$ cat src/rtl/seq_booth_multiplier_pkg.sv
// Shared definitions for the sequential radix-2 Booth multiplier.
//   MUL_WIDTH_DEFAULT : default operand width used by the datapath
//   mul_state_e       : control FSM state encoding
package seq_booth_multiplier_pkg;

    localparam int unsigned MUL_WIDTH_DEFAULT = 32;

    typedef enum logic [1:0] {
        MUL_IDLE = 2'd0,
        MUL_RUN  = 2'd1,
        MUL_DONE = 2'd2
    } mul_state_e;

endpackage

$ cat src/rtl/seq_booth_multiplier_booth_step.sv
// One combinational radix-2 Booth step: conditional add/subtract of the
// multiplicand into the accumulator, then arithmetic right shift of {A,Q,q_-1}.
//   a_i/a_o     : accumulator A (WIDTH+2 bits) before/after the step
//   q_i/q_o     : multiplier register Q (WIDTH+1 bits) before/after the step
//   qm1_i/qm1_o : Booth guard bit q_-1 before/after the step
//   m_i         : extended multiplicand M (WIDTH+1 bits)
module seq_booth_multiplier_booth_step #(
    parameter int unsigned WIDTH = 32
) (
    input  logic [WIDTH+1:0] a_i,
    input  logic [WIDTH:0]   q_i,
    input  logic             qm1_i,
    input  logic [WIDTH:0]   m_i,
    output logic [WIDTH+1:0] a_o,
    output logic [WIDTH:0]   q_o,
    output logic             qm1_o
);

    logic [WIDTH+1:0] m_ext;
    logic [WIDTH+1:0] a_sum;

    // Booth recode on {Q[0],q_-1}, then shift the whole {A,Q,q_-1} right by one
    always_comb begin
        m_ext = {m_i[WIDTH], m_i};
        a_sum = a_i;
        case ({q_i[0], qm1_i})
            2'b01:   a_sum = a_i + m_ext;
            2'b10:   a_sum = a_i - m_ext;
            default: a_sum = a_i;
        endcase
        a_o   = {a_sum[WIDTH+1], a_sum[WIDTH+1:1]};
        q_o   = {a_sum[0], q_i[WIDTH:1]};
        qm1_o = q_i[0];
    end

endmodule

$ cat src/rtl/seq_booth_multiplier.sv
// Multi-cycle radix-2 Booth multiplier, signed or unsigned, full-width product.
//   clk       : clock, rising edge
//   rst       : asynchronous active-high reset
//   start     : request, accepted only while not busy
//   is_signed : 1 = two's complement operands, 0 = unsigned (sampled with start)
//   a, b      : multiplicand / multiplier, sampled on the accepting edge
//   busy      : high while the operation is stepping
//   done      : one-cycle completion pulse
//   y         : 2*WIDTH-bit product, held until the next completion
module seq_booth_multiplier
    import seq_booth_multiplier_pkg::*;
#(
    parameter int unsigned WIDTH = MUL_WIDTH_DEFAULT
) (
    input  logic               clk,
    input  logic               rst,
    input  logic               start,
    input  logic               is_signed,
    input  logic [WIDTH-1:0]   a,
    input  logic [WIDTH-1:0]   b,
    output logic               busy,
    output logic               done,
    output logic [2*WIDTH-1:0] y
);

    localparam int unsigned CNT_W = $clog2(WIDTH + 1);

    mul_state_e         state_q, state_d;
    logic [CNT_W-1:0]   cnt_q, cnt_d;
    logic [WIDTH+1:0]   acc_q, acc_d;
    logic [WIDTH:0]     mlr_q, mlr_d;
    logic               qm1_q, qm1_d;
    logic [WIDTH:0]     mcand_q, mcand_d;
    logic [2*WIDTH-1:0] y_q, y_d;
    logic               busy_q, busy_d;
    logic               done_q, done_d;

    logic [WIDTH+1:0]   acc_step;
    logic [WIDTH:0]     mlr_step;
    logic               qm1_step;

    seq_booth_multiplier_booth_step #(
        .WIDTH (WIDTH)
    ) u_booth_step (
        .a_i   (acc_q),
        .q_i   (mlr_q),
        .qm1_i (qm1_q),
        .m_i   (mcand_q),
        .a_o   (acc_step),
        .q_o   (mlr_step),
        .qm1_o (qm1_step)
    );

    // Next-state, datapath and output decode
    always_comb begin
        state_d = state_q;
        cnt_d   = cnt_q;
        acc_d   = acc_q;
        mlr_d   = mlr_q;
        qm1_d   = qm1_q;
        mcand_d = mcand_q;
        y_d     = y_q;

        case (state_q)
            MUL_IDLE, MUL_DONE: begin
                if (start) begin
                    state_d = MUL_RUN;
                    cnt_d   = CNT_W'(WIDTH);
                    acc_d   = '0;
                    qm1_d   = 1'b0;
                    mcand_d = is_signed ? {a[WIDTH-1], a} : {1'b0, a};
                    mlr_d   = is_signed ? {b[WIDTH-1], b} : {1'b0, b};
                end else begin
                    state_d = MUL_IDLE;
                end
            end
            MUL_RUN: begin
                acc_d = acc_step;
                mlr_d = mlr_step;
                qm1_d = qm1_step;
                if (cnt_q == '0) begin
                    // Low 2*WIDTH bits of {A,Q} after the final shift
                    y_d     = {acc_step[WIDTH-2:0], mlr_step};
                    state_d = MUL_DONE;
                end else begin
                    cnt_d = cnt_q - CNT_W'(1);
                end
            end
            default: state_d = MUL_IDLE;
        endcase

        // Status flags registered from the next state so they track state_q exactly
        busy_d = (state_d == MUL_RUN);
        done_d = (state_d == MUL_DONE);
    end

    // State and datapath registers
    always_ff @(posedge clk or posedge rst) begin
        if (rst) begin
            state_q <= MUL_IDLE;
            cnt_q   <= '0;
            acc_q   <= '0;
            mlr_q   <= '0;
            qm1_q   <= 1'b0;
            mcand_q <= '0;
            y_q     <= '0;
            busy_q  <= 1'b0;
            done_q  <= 1'b0;
        end else begin
            state_q <= state_d;
            cnt_q   <= cnt_d;
            acc_q   <= acc_d;
            mlr_q   <= mlr_d;
            qm1_q   <= qm1_d;
            mcand_q <= mcand_d;
            y_q     <= y_d;
            busy_q  <= busy_d;
            done_q  <= done_d;
        end
    end

    assign busy = busy_q;
    assign done = done_q;
    assign y    = y_q;

endmodule

$ cat config.mk
export PLATFORM = ihp-sg13g2
export DESIGN_NAME = seq_booth_multiplier
export DESIGN_NICKNAME = d
export VERILOG_FILES = /design/src/rtl/seq_booth_multiplier_pkg.sv /design/src/rtl/seq_booth_multiplier_booth_step.sv /design/src/rtl/seq_booth_multiplier.sv
export SDC_FILE = /design/constraint.sdc
export NUM_CORES = 1
export LEC_CHECK = 0
export BUFFER_PORTS_ARGS = -buffer_cell sg13g2_buf_2
export CAP_MARGIN = 25
export CORE_ASPECT_RATIO = 1.2
export CORE_MARGIN = 20
export CORE_UTILIZATION = 25
export DETAILED_ROUTE_END_ITERATION = 12
export HOLD_SLACK_MARGIN = 0.08
export REMOVE_ABC_BUFFERS = 1
export SLEW_MARGIN = 10
export SYNTH_ARGS = -nofsm -noshare
export SYNTH_HDL_FRONTEND = slang
export SYNTH_SLANG_ARGS = --single-unit
$ cat constraint.sdc
create_clock -name clk -period 8.2 [get_ports clk]
set_input_delay 2.05 -clock clk [delete_from_list [all_inputs] [get_ports clk]]
set_output_delay 2.05 -clock clk [all_outputs]
set_load 0.03 [all_outputs]
==> out/results.tsv, run 1 <==
stage	metric	value	unit
timing	FMAX	0.291	GHz
flow_run	Max Cap Viol	0	
clock_network	Clock transition at path regs	0.02	ns
synth	sequential-to-total area share from yosys stat	0.407	
finish	share of post-route cells with drive strength above 1	0.125	
synth	unique cell type count in the Yosys netlist	36	
clock_network	CTS H-tree lvls	5	
grt	antenna violations before repair	0	
timing	Slew @ Worst Pin	0.498	ns
detailed_routing	wire length per cell	29.6	um
clock_network	Max clock buf depth	3	
setup_path	crit path DAT	3.55	ns
setup_path	Req. time, crit path	8.31	ns
finish	final net count	1674	
setup_path	most used cell, CP	buf_1	
clock_network	CTS tree	done	
timing	pins over their slew limit	0	
place	port bufs	133	
floorplan	Die H	355	um
synth	post-synth top area share	0.407	
run_status	violated checks	max-fanout violations	
detailed_routing	1st-iter DRT viols	662	
detailed_routing	final wirelength	47800	um
clock_network	clk sink count	172	
timing	fin crit share	0.420	
synth	cell taking the most area after synthesis	dfrbpq_1	
grt	total track usage	0.0568	
power	Max VDD drop	6.47	mV
floorplan	Die W	303	um
synth	Area contributors post-synth	dfrbpq_1 (41%), o21ai_1 (8.7%), nand2_1 (6.2%)	
synth	cells after synthesis	1417	
floorplan	core area	81200	um^2
timing	minimum clock period	3.44	ns
timing	Slew HR	0.801	
floorplan	FP Rows	82	
setup_path	crit path launch type	primary input	
clock_network	Root Buffer	buf_16	
synth	Post-Syn Area	20700	um^2
setup_path	crit path cell chain	buf_2, inv_1, buf_1, buf_1, buf_1, buf_1, buf_1, buf_1	
finish	commonest non-fill, non-tap cells in the layout	o21ai_1 (199), nand2_1 (176), dfrbpq_1 (172), buf_1 (144), buf_2 (133)	
clock_network	Setup Buffers After CTS	0	
detailed_routing	Vias	10500	
synth	Yosys Warn Count	1	
detailed_routing	WL Metal3	24000	um
synth	Syn Area/Cell	14.6	um^2
clock_network	clock latency on the worst-skew pair	0.29	ns
synth	FF+latch count, synth	172	
place	Post-Place Worst Slack	4.44	ns
floorplan	num ports	134	
detailed_routing	DRC	0	
clock_network	post-cts hold buffer count	0	
grt	GRT overflow	0	
detailed_routing	DRT Metal2 WL	22300	um
setup_path	CP Capture Type	asynchronous set/reset pin	
detailed_routing	Metal4 Routed Length	1450	um
grt	vias in the first global route	10600	
timing	final worst slack	4.76	ns
finish	Area Overhead vs Synth	16.2	%
detailed_routing	DRT Pass-1 Iters	5	
clock_network	TritonCTS Buffers	49	
place	dpl hpwl	37900	um
power	Pleak	3710	nW
finish	most common cell after layout, fill and taps aside	o21ai_1	
timing	Fin. Hold Viols	0	
setup_path	CP Max Fanout	8	
clock_network	CTS resizes	0	
floorplan	Starting Density	0.255	
setup_path	Crit-path slowest cell	buf_1	
finish	diode count	0	
synth	ys flop type	dfrbpq_1	
floorplan	tap cell count	0	
run_status	status	finished with violations	
setup_path	critical path class	primary input to asynchronous set/reset pin	
timing	TNS Setup	0	ns
timing	max-fanout violation count	1	
worst_hold_path	Tightest Hold Check Type	register to register	
detailed_routing	Post-DRT Antenna Nets	0	
timing	final setup violation count	0	
grt	pin count of the biggest net entering global routing	17	
power	P per Cell Area	227	nW/um^2
floorplan	full die area	107000	um^2
place	GP Congestion	0.548	
detailed_routing	via/cell ratio	6.52	
grt	global-route wire length before repair	73100	um
timing	RSZ-0062 raised after global routing	no	
setup_path	CP max stage delay	0.25	ns
timing	Worst Skew	0.0122	ns
==> cells by family (layout without fill, tap and decap cells) <==
group                  count (synthesis)  after routing  share of synthesized area
AO/OA/AOI/OAI                        379            379                      0.181
buffers and inverters                179            378                     0.0683
multiplexers                          54             54                     0.0474
AND/OR/NAND/NOR                      533            533                      0.226
XOR/XNOR                             100            100                     0.0702
flip-flops                           172            172                      0.407
==> through the flow <==
| stage | instances | total power, mW | util | hold WS, ns | cell area (um^2) |
|---|---|---|---|---|---|
| floorplan | 1278 | 3.56 | - | 0.270 | 19500 |
| global placement | 1555 | 4.17 | 0.268 | 0.275 | 21700 |
| detailed placement | 1555 | 4.24 | 0.268 | 0.277 | 21700 |
| CTS | 1616 | 5.47 | 0.296 | 0.284 | 24000 |
| global route | 1616 | 5.80 | 0.296 | 0.297 | 24000 |
| finish | 1616 | 5.46 | 0.296 | 0.279 | 24000 |
==> state kept, by name, indices dropped and copies added (netlist names) <==
signal	flops
y	64
acc_q	33
mcand_q	33
mlr_q	33
cnt_q	6
done	1
qm1_q	1
state_q	1
==> report_power, final <==
| part | switching (mW) | internal [mW] |
|---|---|---|
| Sequential | 0.242 | 1.67 |
| Combinational | 1.41 | 0.921 |
| Clock | 0.341 | 0.870 |
| Total | 2.00 | 3.46 |
==> final timing paths <==
kind / end / depth (start not counted) / slack, ns / startpoint
max: y[46]$_DFFE_PP0P_ / 8 / 4.76 / rst
min in group asynchronous: y[13]$_DFFE_PP0P_ / 2 / 2.01 / rst
max reg2reg: y[63]$_DFFE_PP0P_ / 18 / 4.83 / mcand_q[4]$_DFFE_PP0P_
min reg2reg: y[56]$_DFFE_PP0P_ / 2 / 0.28 / y[56]$_DFFE_PP0P_
max in group clk: y[63]$_DFFE_PP0P_ / 18 / 4.83 / mcand_q[4]$_DFFE_PP0P_
min: y[56]$_DFFE_PP0P_ / 2 / 0.28 / y[56]$_DFFE_PP0P_
==> cell usage after synthesis (28+ instances only) <==
| cell type | instances |
|---|---|
| nand2_1 | 176 |
| xnor2_1 | 72 |
| nand3_1 | 39 |
| and2_1 | 54 |
| mux2_1 | 54 |
| xor2_1 | 28 |
| o21ai_1 | 199 |
| a22oi_1 | 30 |
| a21o_1 | 29 |
| inv_1 | 40 |
| a21oi_1 | 95 |
| nor2b_1 | 28 |
| buf_1 | 103 |
| nor2_1 | 99 |
| dfrbpq_1 | 172 |
==> critical path: cells and delay by family <==
| kind | cells | cell delay [ns] |
|---|---|---|
| buffers and inverters | 8 | 1.49 |
==> metal layers <==
metal,track usage,vias to the layer above,part of all wire
Metal1,-,5380,-
Metal2,0.126,4860,0.47
Metal3,0.102,291,0.50
Metal4,0.000476,4,0.030
Metal5,0,-,0.00015
==> layout make-up <==
type | instances | area [um^2]
timing repair buffer | 277 | 2250
sequential | 172 | 8430
fill | 5442 | 57200
clock buffer | 49 | 2220
clock inverter | 12 | 65.3
multi-input combinational | 1066 | 10900
inverter | 40 | 218
Power figures use the tool's default switching activity.
==> run 2, diff against run 1 <==
==> constraint.sdc (replaced) <==
create_clock -name clk -period 3.25 [get_ports clk]
set_input_delay 0.8125 -clock clk [delete_from_list [all_inputs] [get_ports clk]]
set_output_delay 0.8125 -clock clk [all_outputs]
set_load 0.03 [all_outputs]
==> run 2 against run 1 <==
  * The flow still finishes with violations (max-fanout violations)
  * Sequential power increased to 2.5 times the previous value
  * Sequential share of layout area decreased by 0.20 points
  * Clock-buffer cell count unchanged
  * Clock power increased to 2.5 times the previous value
  * Critical path type is now register to register
  * Cell count increased by 0.93%
  * Routed wire length increased by 0.88%
  * Utilization increased by 0.17 points
  * Hold slack got worse by 0.0020 ns
==> out/results.tsv, run 2 (synthesis gave the netlist of run 1 again) <==
stage	metric	value	unit	change
finish	max reg flops	64		unchanged
timing	minimum clock period	3.05	ns	
detailed_routing	wire length per cell	29.5	um	about the same
power	Pleak	3700	nW	-0.25%
clock_network	Root Buffer	buf_16		
timing	RSZ-0062 raised after global routing	no		
grt	antenna violations before repair	0		unchanged
power	Max VDD drop	14.4	mV	+120%
detailed_routing	DRT Pass-1 Iters	5		unchanged
timing	final setup violation count	0		unchanged
finish	final net count	1689		+0.90%
setup_path	Buf+Inv Stages, Crit Path	0		-8
detailed_routing	final wirelength	48200	um	+0.88%
timing	fin crit share	0.938		
floorplan	tap cell count	0		unchanged
grt	total track usage	0.0577		+0.000849
clock_network	post-cts hold buffer count	0		unchanged
place	Area after DPL	21900	um^2	+0.48%
clock_network	CTS tree	done		
detailed_routing	DRC	0		unchanged
setup_path	crit path DAT	3.21	ns	-0.34 ns
timing	Slew HR	0.824		+0.0228
setup_path	Crit path depth	16		+8
run_status	violated checks	max-fanout violations		
timing	worst hold slack	0.277	ns	-0.00198 ns
setup_path	Req. time, crit path	3.41	ns	-4.90 ns
place	dpl cells	1568		+0.84%
timing	Slew @ Worst Pin	0.441	ns	-0.0573 ns
finish	diode count	0		unchanged
finish	Design Area, Final	24200	um^2	+0.57%
floorplan	Die W	303	um	unchanged
clock_network	TritonCTS Buffers	49		unchanged
timing	Fin. Hold Viols	0		unchanged
setup_path	crit path cell chain	or4_1, nor2_1, xnor2_1, a21oi_1, o21ai_1, and3_1, a21oi_1, o21ai_1, o21ai_1, a21o_2, a21oi_2, mux2_1, or3_1, a21oi_2, xnor2_1, o21ai_1		
detailed_routing	via/cell ratio	6.52		about the same
setup_path	Top delay family on crit path	compound AO/OA/AOI/OAI gates		
grt	global-route wire length before repair	73900	um	+1.1%
finish	commonest non-fill, non-tap cells in the layout	o21ai_1 (199), nand2_1 (176), dfrbpq_1 (172), buf_1 (151), buf_2 (140)		
setup_path	CP max stage delay	0.32	ns	+0.07 ns
detailed_routing	Vias	10600		+0.97%
floorplan	FP Rows	82		unchanged
timing	Worst Skew	0.00967	ns	-0.00254 ns
setup_path	CP Max Fanout	8		unchanged
detailed_routing	Post-DRT Antenna Nets	0		unchanged
place	GP Congestion	0.551		+0.42%
clock_network	clk sink count	172		unchanged
floorplan	Die H	355	um	unchanged
grt	GRT overflow	0		unchanged
timing	pins over their slew limit	0		unchanged
setup_path	R2R depth	16		-2
clock_network	CTS H-tree lvls	5		unchanged
setup_path	Crit-path slowest cell	or4_1		
place	port bufs	133		unchanged
floorplan	Starting Density	0.255		unchanged
detailed_routing	1st-iter DRT viols	645		-2.6%
power	P per Cell Area	570	nW/um^2	+150%
setup_path	critical path class	register to register		
floorplan	core area	81200	um^2	unchanged
run_status	status	finished with violations		
timing	FMAX	0.328	GHz	
worst_hold_path	WHS Path Cells	2		unchanged
clock_network	Max clock buf depth	3		unchanged
setup_path	CP Capture Type	register		
setup_path	crit path launch type	register		
grt	vias in the first global route	10800		+2.2%
worst_hold_path	Tightest Hold Check Type	register to register		
place	dpl hpwl	38000	um	+0.47%
clock_network	clock latency on the worst-skew pair	0.29	ns	about the same
finish	most common cell after layout, fill and taps aside	o21ai_1		
setup_path	most used cell, CP	o21ai_1		
finish	share of post-route cells with drive strength above 1	0.130		+0.00498
timing	max-fanout violation count	1		unchanged
floorplan	full die area	107000	um^2	unchanged
finish	Area Overhead vs Synth	16.8	%	
finish	fin cells	1631		+0.93%
flow_run	Max Cap Viol	0		unchanged
clock_network	Clock transition at path regs	0.02	ns	about the same
floorplan	num ports	134		unchanged
grt	pin count of the biggest net entering global routing	17		unchanged
## run 2: path summary, 6_finish.rpt
| check | startpoint | end | slack (ns) |
|---|---|---|---|
| setup / recovery | mcand_q[2]$_DFFE_PP0P_ | acc_q[28]$_DFFE_PP0P_ | 0.20 |
| hold / removal | y[50]$_DFFE_PP0P_ | y[50]$_DFFE_PP0P_ | 0.28 |
| setup reg to reg | mcand_q[2]$_DFFE_PP0P_ | acc_q[28]$_DFFE_PP0P_ | 0.20 |
| hold reg to reg | y[50]$_DFFE_PP0P_ | y[50]$_DFFE_PP0P_ | 0.28 |
| max in group asynchronous | rst | mlr_q[3]$_DFFE_PP0P_ | 1.47 |
| min in group asynchronous | rst | mlr_q[23]$_DFFE_PP0P_ | 1.07 |
## run 2: cell type report
class	count	area, um^2
Multi-Input combinational cell	1066	10900
Clock buffer	49	2220
Inverter	40	218
Sequential cell	172	8430
Clock inverter	12	65.3
Timing Repair Buffer	292	2380
Fill cell	5456	57100
## run 2: routing by layer
metal | vias to the layer above | GRT usage | wire length [um]
Metal1 | 5403 | - | -
Metal2 | 4912 | 0.123 | 21800
Metal3 | 315 | 0.108 | 24700
Metal4 | 7 | 0.000515 | 1590
Metal5 | - | 0 | 16
## run 2: per-stage QoR
| step | setup slack, ns | TNS (ns) | power [mW] | utilization |
|---|---|---|---|---|
| floorplan | -2.01 | -251.17 | 8.98 | - |
| global placement | 0.273 | 0 | 10.5 | 0.269 |
| detailed placement | 0.183 | 0 | 10.7 | 0.269 |
| CTS | 0.172 | 0 | 13.8 | 0.297 |
| global route | 0.0163 | 0 | 14.6 | 0.298 |
| finish | 0.201 | 0 | 13.8 | 0.298 |
## run 2: what timing repair did
action / 4_1_cts / 5_1_grt
setup buffers: 0 / 2
gates resized for setup: 0 / 3
setup endpoints to repair: 0 / 5
## run 2: where the power goes
part	total, mW	internal [mW]	switching [mW]
Sequential	4.82	4.21	0.608
Clock	3.07	2.19	0.868
Combinational	5.88	2.34	3.54
## run 2: worst reg2reg max path: cells and delay by family, from the launching register on
family | cells | stage delay [ns]
flip-flops | 1 | 0.21
AO/OA/AOI/OAI | 9 | 1.31
XOR/XNOR | 2 | 0.26
multiplexers | 1 | 0.21
AND/OR/NAND/NOR | 4 | 0.94
==> run 3, diff against run 2 <==
--- a/config.mk
+++ b/config.mk
@@ -12,7 +12,6 @@
 export CORE_UTILIZATION = 25
 export DETAILED_ROUTE_END_ITERATION = 12
 export HOLD_SLACK_MARGIN = 0.08
-export REMOVE_ABC_BUFFERS = 1
 export SLEW_MARGIN = 10
 export SYNTH_ARGS = -nofsm -noshare
 export SYNTH_HDL_FRONTEND = slang
==> run 3 against run 2 <==
  * The run still ends with max-fanout violations unresolved
  * Via count shrank 1.3%
  * Hold slack is essentially flat
  * Routed wire length shrank 2.0%
  * Cell count grew 0.12%
  * Sequential cell count is the same
  * Maximum frequency grew 0.59%
  * Critical path type unchanged
  * Critical endpoint is now y[61]$_DFFE_PP0P_
==> out/results.tsv, run 3 (synthesis gave the netlist of run 1 again) <==
stage	metric	value	unit	change
run_status	status	finished with violations		
run_status	violated checks	max-fanout violations		
timing	final setup violation count	0		unchanged
setup_path	most used cell, CP	o21ai_1		
power	Pleak	3710	nW	+0.24%
clock_network	post-cts hold buffer count	0		unchanged
power	P per Cell Area	568	nW/um^2	-0.37%
finish	fin cells	1633		+0.12%
timing	pins over their slew limit	0		unchanged
timing	Slew @ Worst Pin	0.514	ns	+0.0729 ns
setup_path	crit path cell chain	nor4_2, nand3_1, buf_2, buf_1, nor4_1, or4_1, a221oi_1, nor4_2, a22oi_1, o21ai_1, o21ai_1, a21o_2, a21oi_2, mux2_1, or3_1, a21oi_2, xnor2_1, o21ai_1		
setup_path	R2R depth	18		+2
detailed_routing	wire length per cell	28.9	um	-2.1%
place	dpl cells	1567		-0.064%
grt	total track usage	0.0566		-0.00113
power	Max VDD drop	9.91	mV	-31%
clock_network	Root Buffer	buf_16		
timing	Slew HR	0.795		-0.0291
detailed_routing	DRC	0		unchanged
setup_path	Crit-path slowest cell	nor4_2		
clock_network	Clock transition at path regs	0.02	ns	about the same
worst_hold_path	Tightest Hold Check Type	register to register		
floorplan	num ports	134		unchanged
floorplan	full die area	107000	um^2	unchanged
setup_path	crit path launch type	register		
setup_path	CP max stage delay	0.26	ns	-0.06 ns
timing	TNS Setup	0	ns	unchanged
grt	antenna violations before repair	0		unchanged
floorplan	FP Rows	82		unchanged
grt	global-route wire length before repair	72000	um	-2.5%
setup_path	crit path DAT	3.19	ns	-0.02 ns
setup_path	CP Capture Type	register		
floorplan	Die W	303	um	unchanged
clock_network	clk sink count	172		unchanged
detailed_routing	Post-DRT Antenna Nets	0		unchanged
clock_network	Max clock buf depth	3		unchanged
timing	max-fanout violation count	1		unchanged
timing	Fin. Hold Viols	0		unchanged
clock_network	clock latency on the worst-skew pair	0.30	ns	about the same
timing	minimum clock period	3.03	ns	-0.0180 ns
finish	share of post-route cells with drive strength above 1	0.130		+0.000453
detailed_routing	1st-iter DRT viols	698		+8.2%
timing	Worst Skew	0.0128	ns	+0.00314 ns
detailed_routing	final wirelength	47200	um	-2.0%
place	dpl hpwl	37200	um	-2.2%
clock_network	CTS H-tree lvls	5		unchanged
finish	max reg flops	64		unchanged
clock_network	CTS tree	done		
timing	fin crit share	0.933		-0.00554
place	port bufs	133		unchanged
finish	diode count	0		unchanged
place	GP Congestion	0.539		-2.1%
timing	FMAX	0.330	GHz	+0.59%
floorplan	core area	81200	um^2	unchanged
detailed_routing	Vias	10500		-1.3%
finish	fillers	5406		-0.92%
finish	most common cell after layout, fill and taps aside	o21ai_1		
detailed_routing	via/cell ratio	6.43		-1.4%
grt	GRT overflow	0		unchanged
setup_path	Req. time, crit path	3.41	ns	about the same
clock_network	TritonCTS Buffers	49		unchanged
floorplan	Die H	355	um	unchanged
finish	final net count	1691		+0.12%
detailed_routing	DRT Pass-1 Iters	4		-1
grt	vias in the first global route	10500		-2.6%
synth	syn_nets	1485		
floorplan	Starting Density	0.255		unchanged
timing	RSZ-0062 raised after global routing	no		
flow_run	Max Cap Viol	0		unchanged
finish	commonest non-fill, non-tap cells in the layout	o21ai_1 (199), nand2_1 (176), dfrbpq_1 (172), buf_1 (152), buf_2 (142)		
finish	Area Overhead vs Synth	16.9	%	about the same
worst_hold_path	WHS Path Cells	2		unchanged
floorplan	tap cell count	0		unchanged
grt	pin count of the biggest net entering global routing	17		unchanged
setup_path	critical path class	register to register		
setup_path	CP Max Fanout	8		unchanged
[run 3: cell types whose count changed in the layout (fill, tap and decap cells not counted)]
cell and delta:
buf_4 -1, buf_2 +2, nand2b_1 +1, inv_1 -1, buf_1 +1, nand2b_2 -1
inv_2 +1
[run 3: metal layers]
metal / track usage / routed length [um] / vias up
Metal3: 0.102 / 23700 / 272
Metal1: - / - / 5400
Metal5: 0 / 3 / -
Metal4: 0.000476 / 1330 / 2
Metal2: 0.126 / 22200 / 4822
[run 3: final timing paths]
check / endpoint / start / slack (ns)
setup / recovery: y[61]$_DFFE_PP0P_ / mcand_q[5]$_DFFE_PP0P_ / 0.22
hold / removal: y[45]$_DFFE_PP0P_ / y[45]$_DFFE_PP0P_ / 0.28
setup reg to reg: y[61]$_DFFE_PP0P_ / mcand_q[5]$_DFFE_PP0P_ / 0.22
hold reg to reg: y[45]$_DFFE_PP0P_ / y[45]$_DFFE_PP0P_ / 0.28
max in group asynchronous: y[31]$_DFFE_PP0P_ / rst / 1.66
min in group asynchronous: acc_q[6]$_DFFE_PP0P_ / rst / 0.80
[run 3: power breakdown]
part	internal (mW)	switching (mW)
Combinational	2.34	3.49
Sequential	4.21	0.614
Clock	2.19	0.867
[run 3: worst max-delay path, delay by kind of cell (launching register included)]
kind | cells | cell delay, ns
and+or+nand+nor | 6 | 1.14
AOI/OAI and AO/OA | 8 | 0.93
buffers and inverters | 2 | 0.29
DFF | 1 | 0.25
muxes | 1 | 0.21
xor gates and xnor gates | 1 | 0.09
[run 3: timing repair]
item	in CTS	in global routing
setup buffers	0	5
endpoints found under the setup margin	0	4
gates resized for setup	0	1
[run 3: cell type report]
cell class                 count  area [um^2]  area share
clock buffer                  49         2220      0.0919
clock inverter                12         65.3     0.00270
inverter                      40          220     0.00908
multi-input combinational   1066        10900       0.449
sequential                   172         8430       0.348
timing repair buffer         294         2390      0.0989
[run 3: metrics by stage]
stage	instance area, um^2	setup slack, ns	hold WS [ns]	power (mW)	util
floorplan	20700	0.648	0.270	9.24	-
global placement	21800	0.332	0.273	10.5	0.269
detailed placement	21800	0.248	0.277	10.6	0.269
CTS	24100	0.238	0.284	13.8	0.297
global route	24200	0.0132	0.296	14.6	0.298
finish	24200	0.219	0.277	13.7	0.298
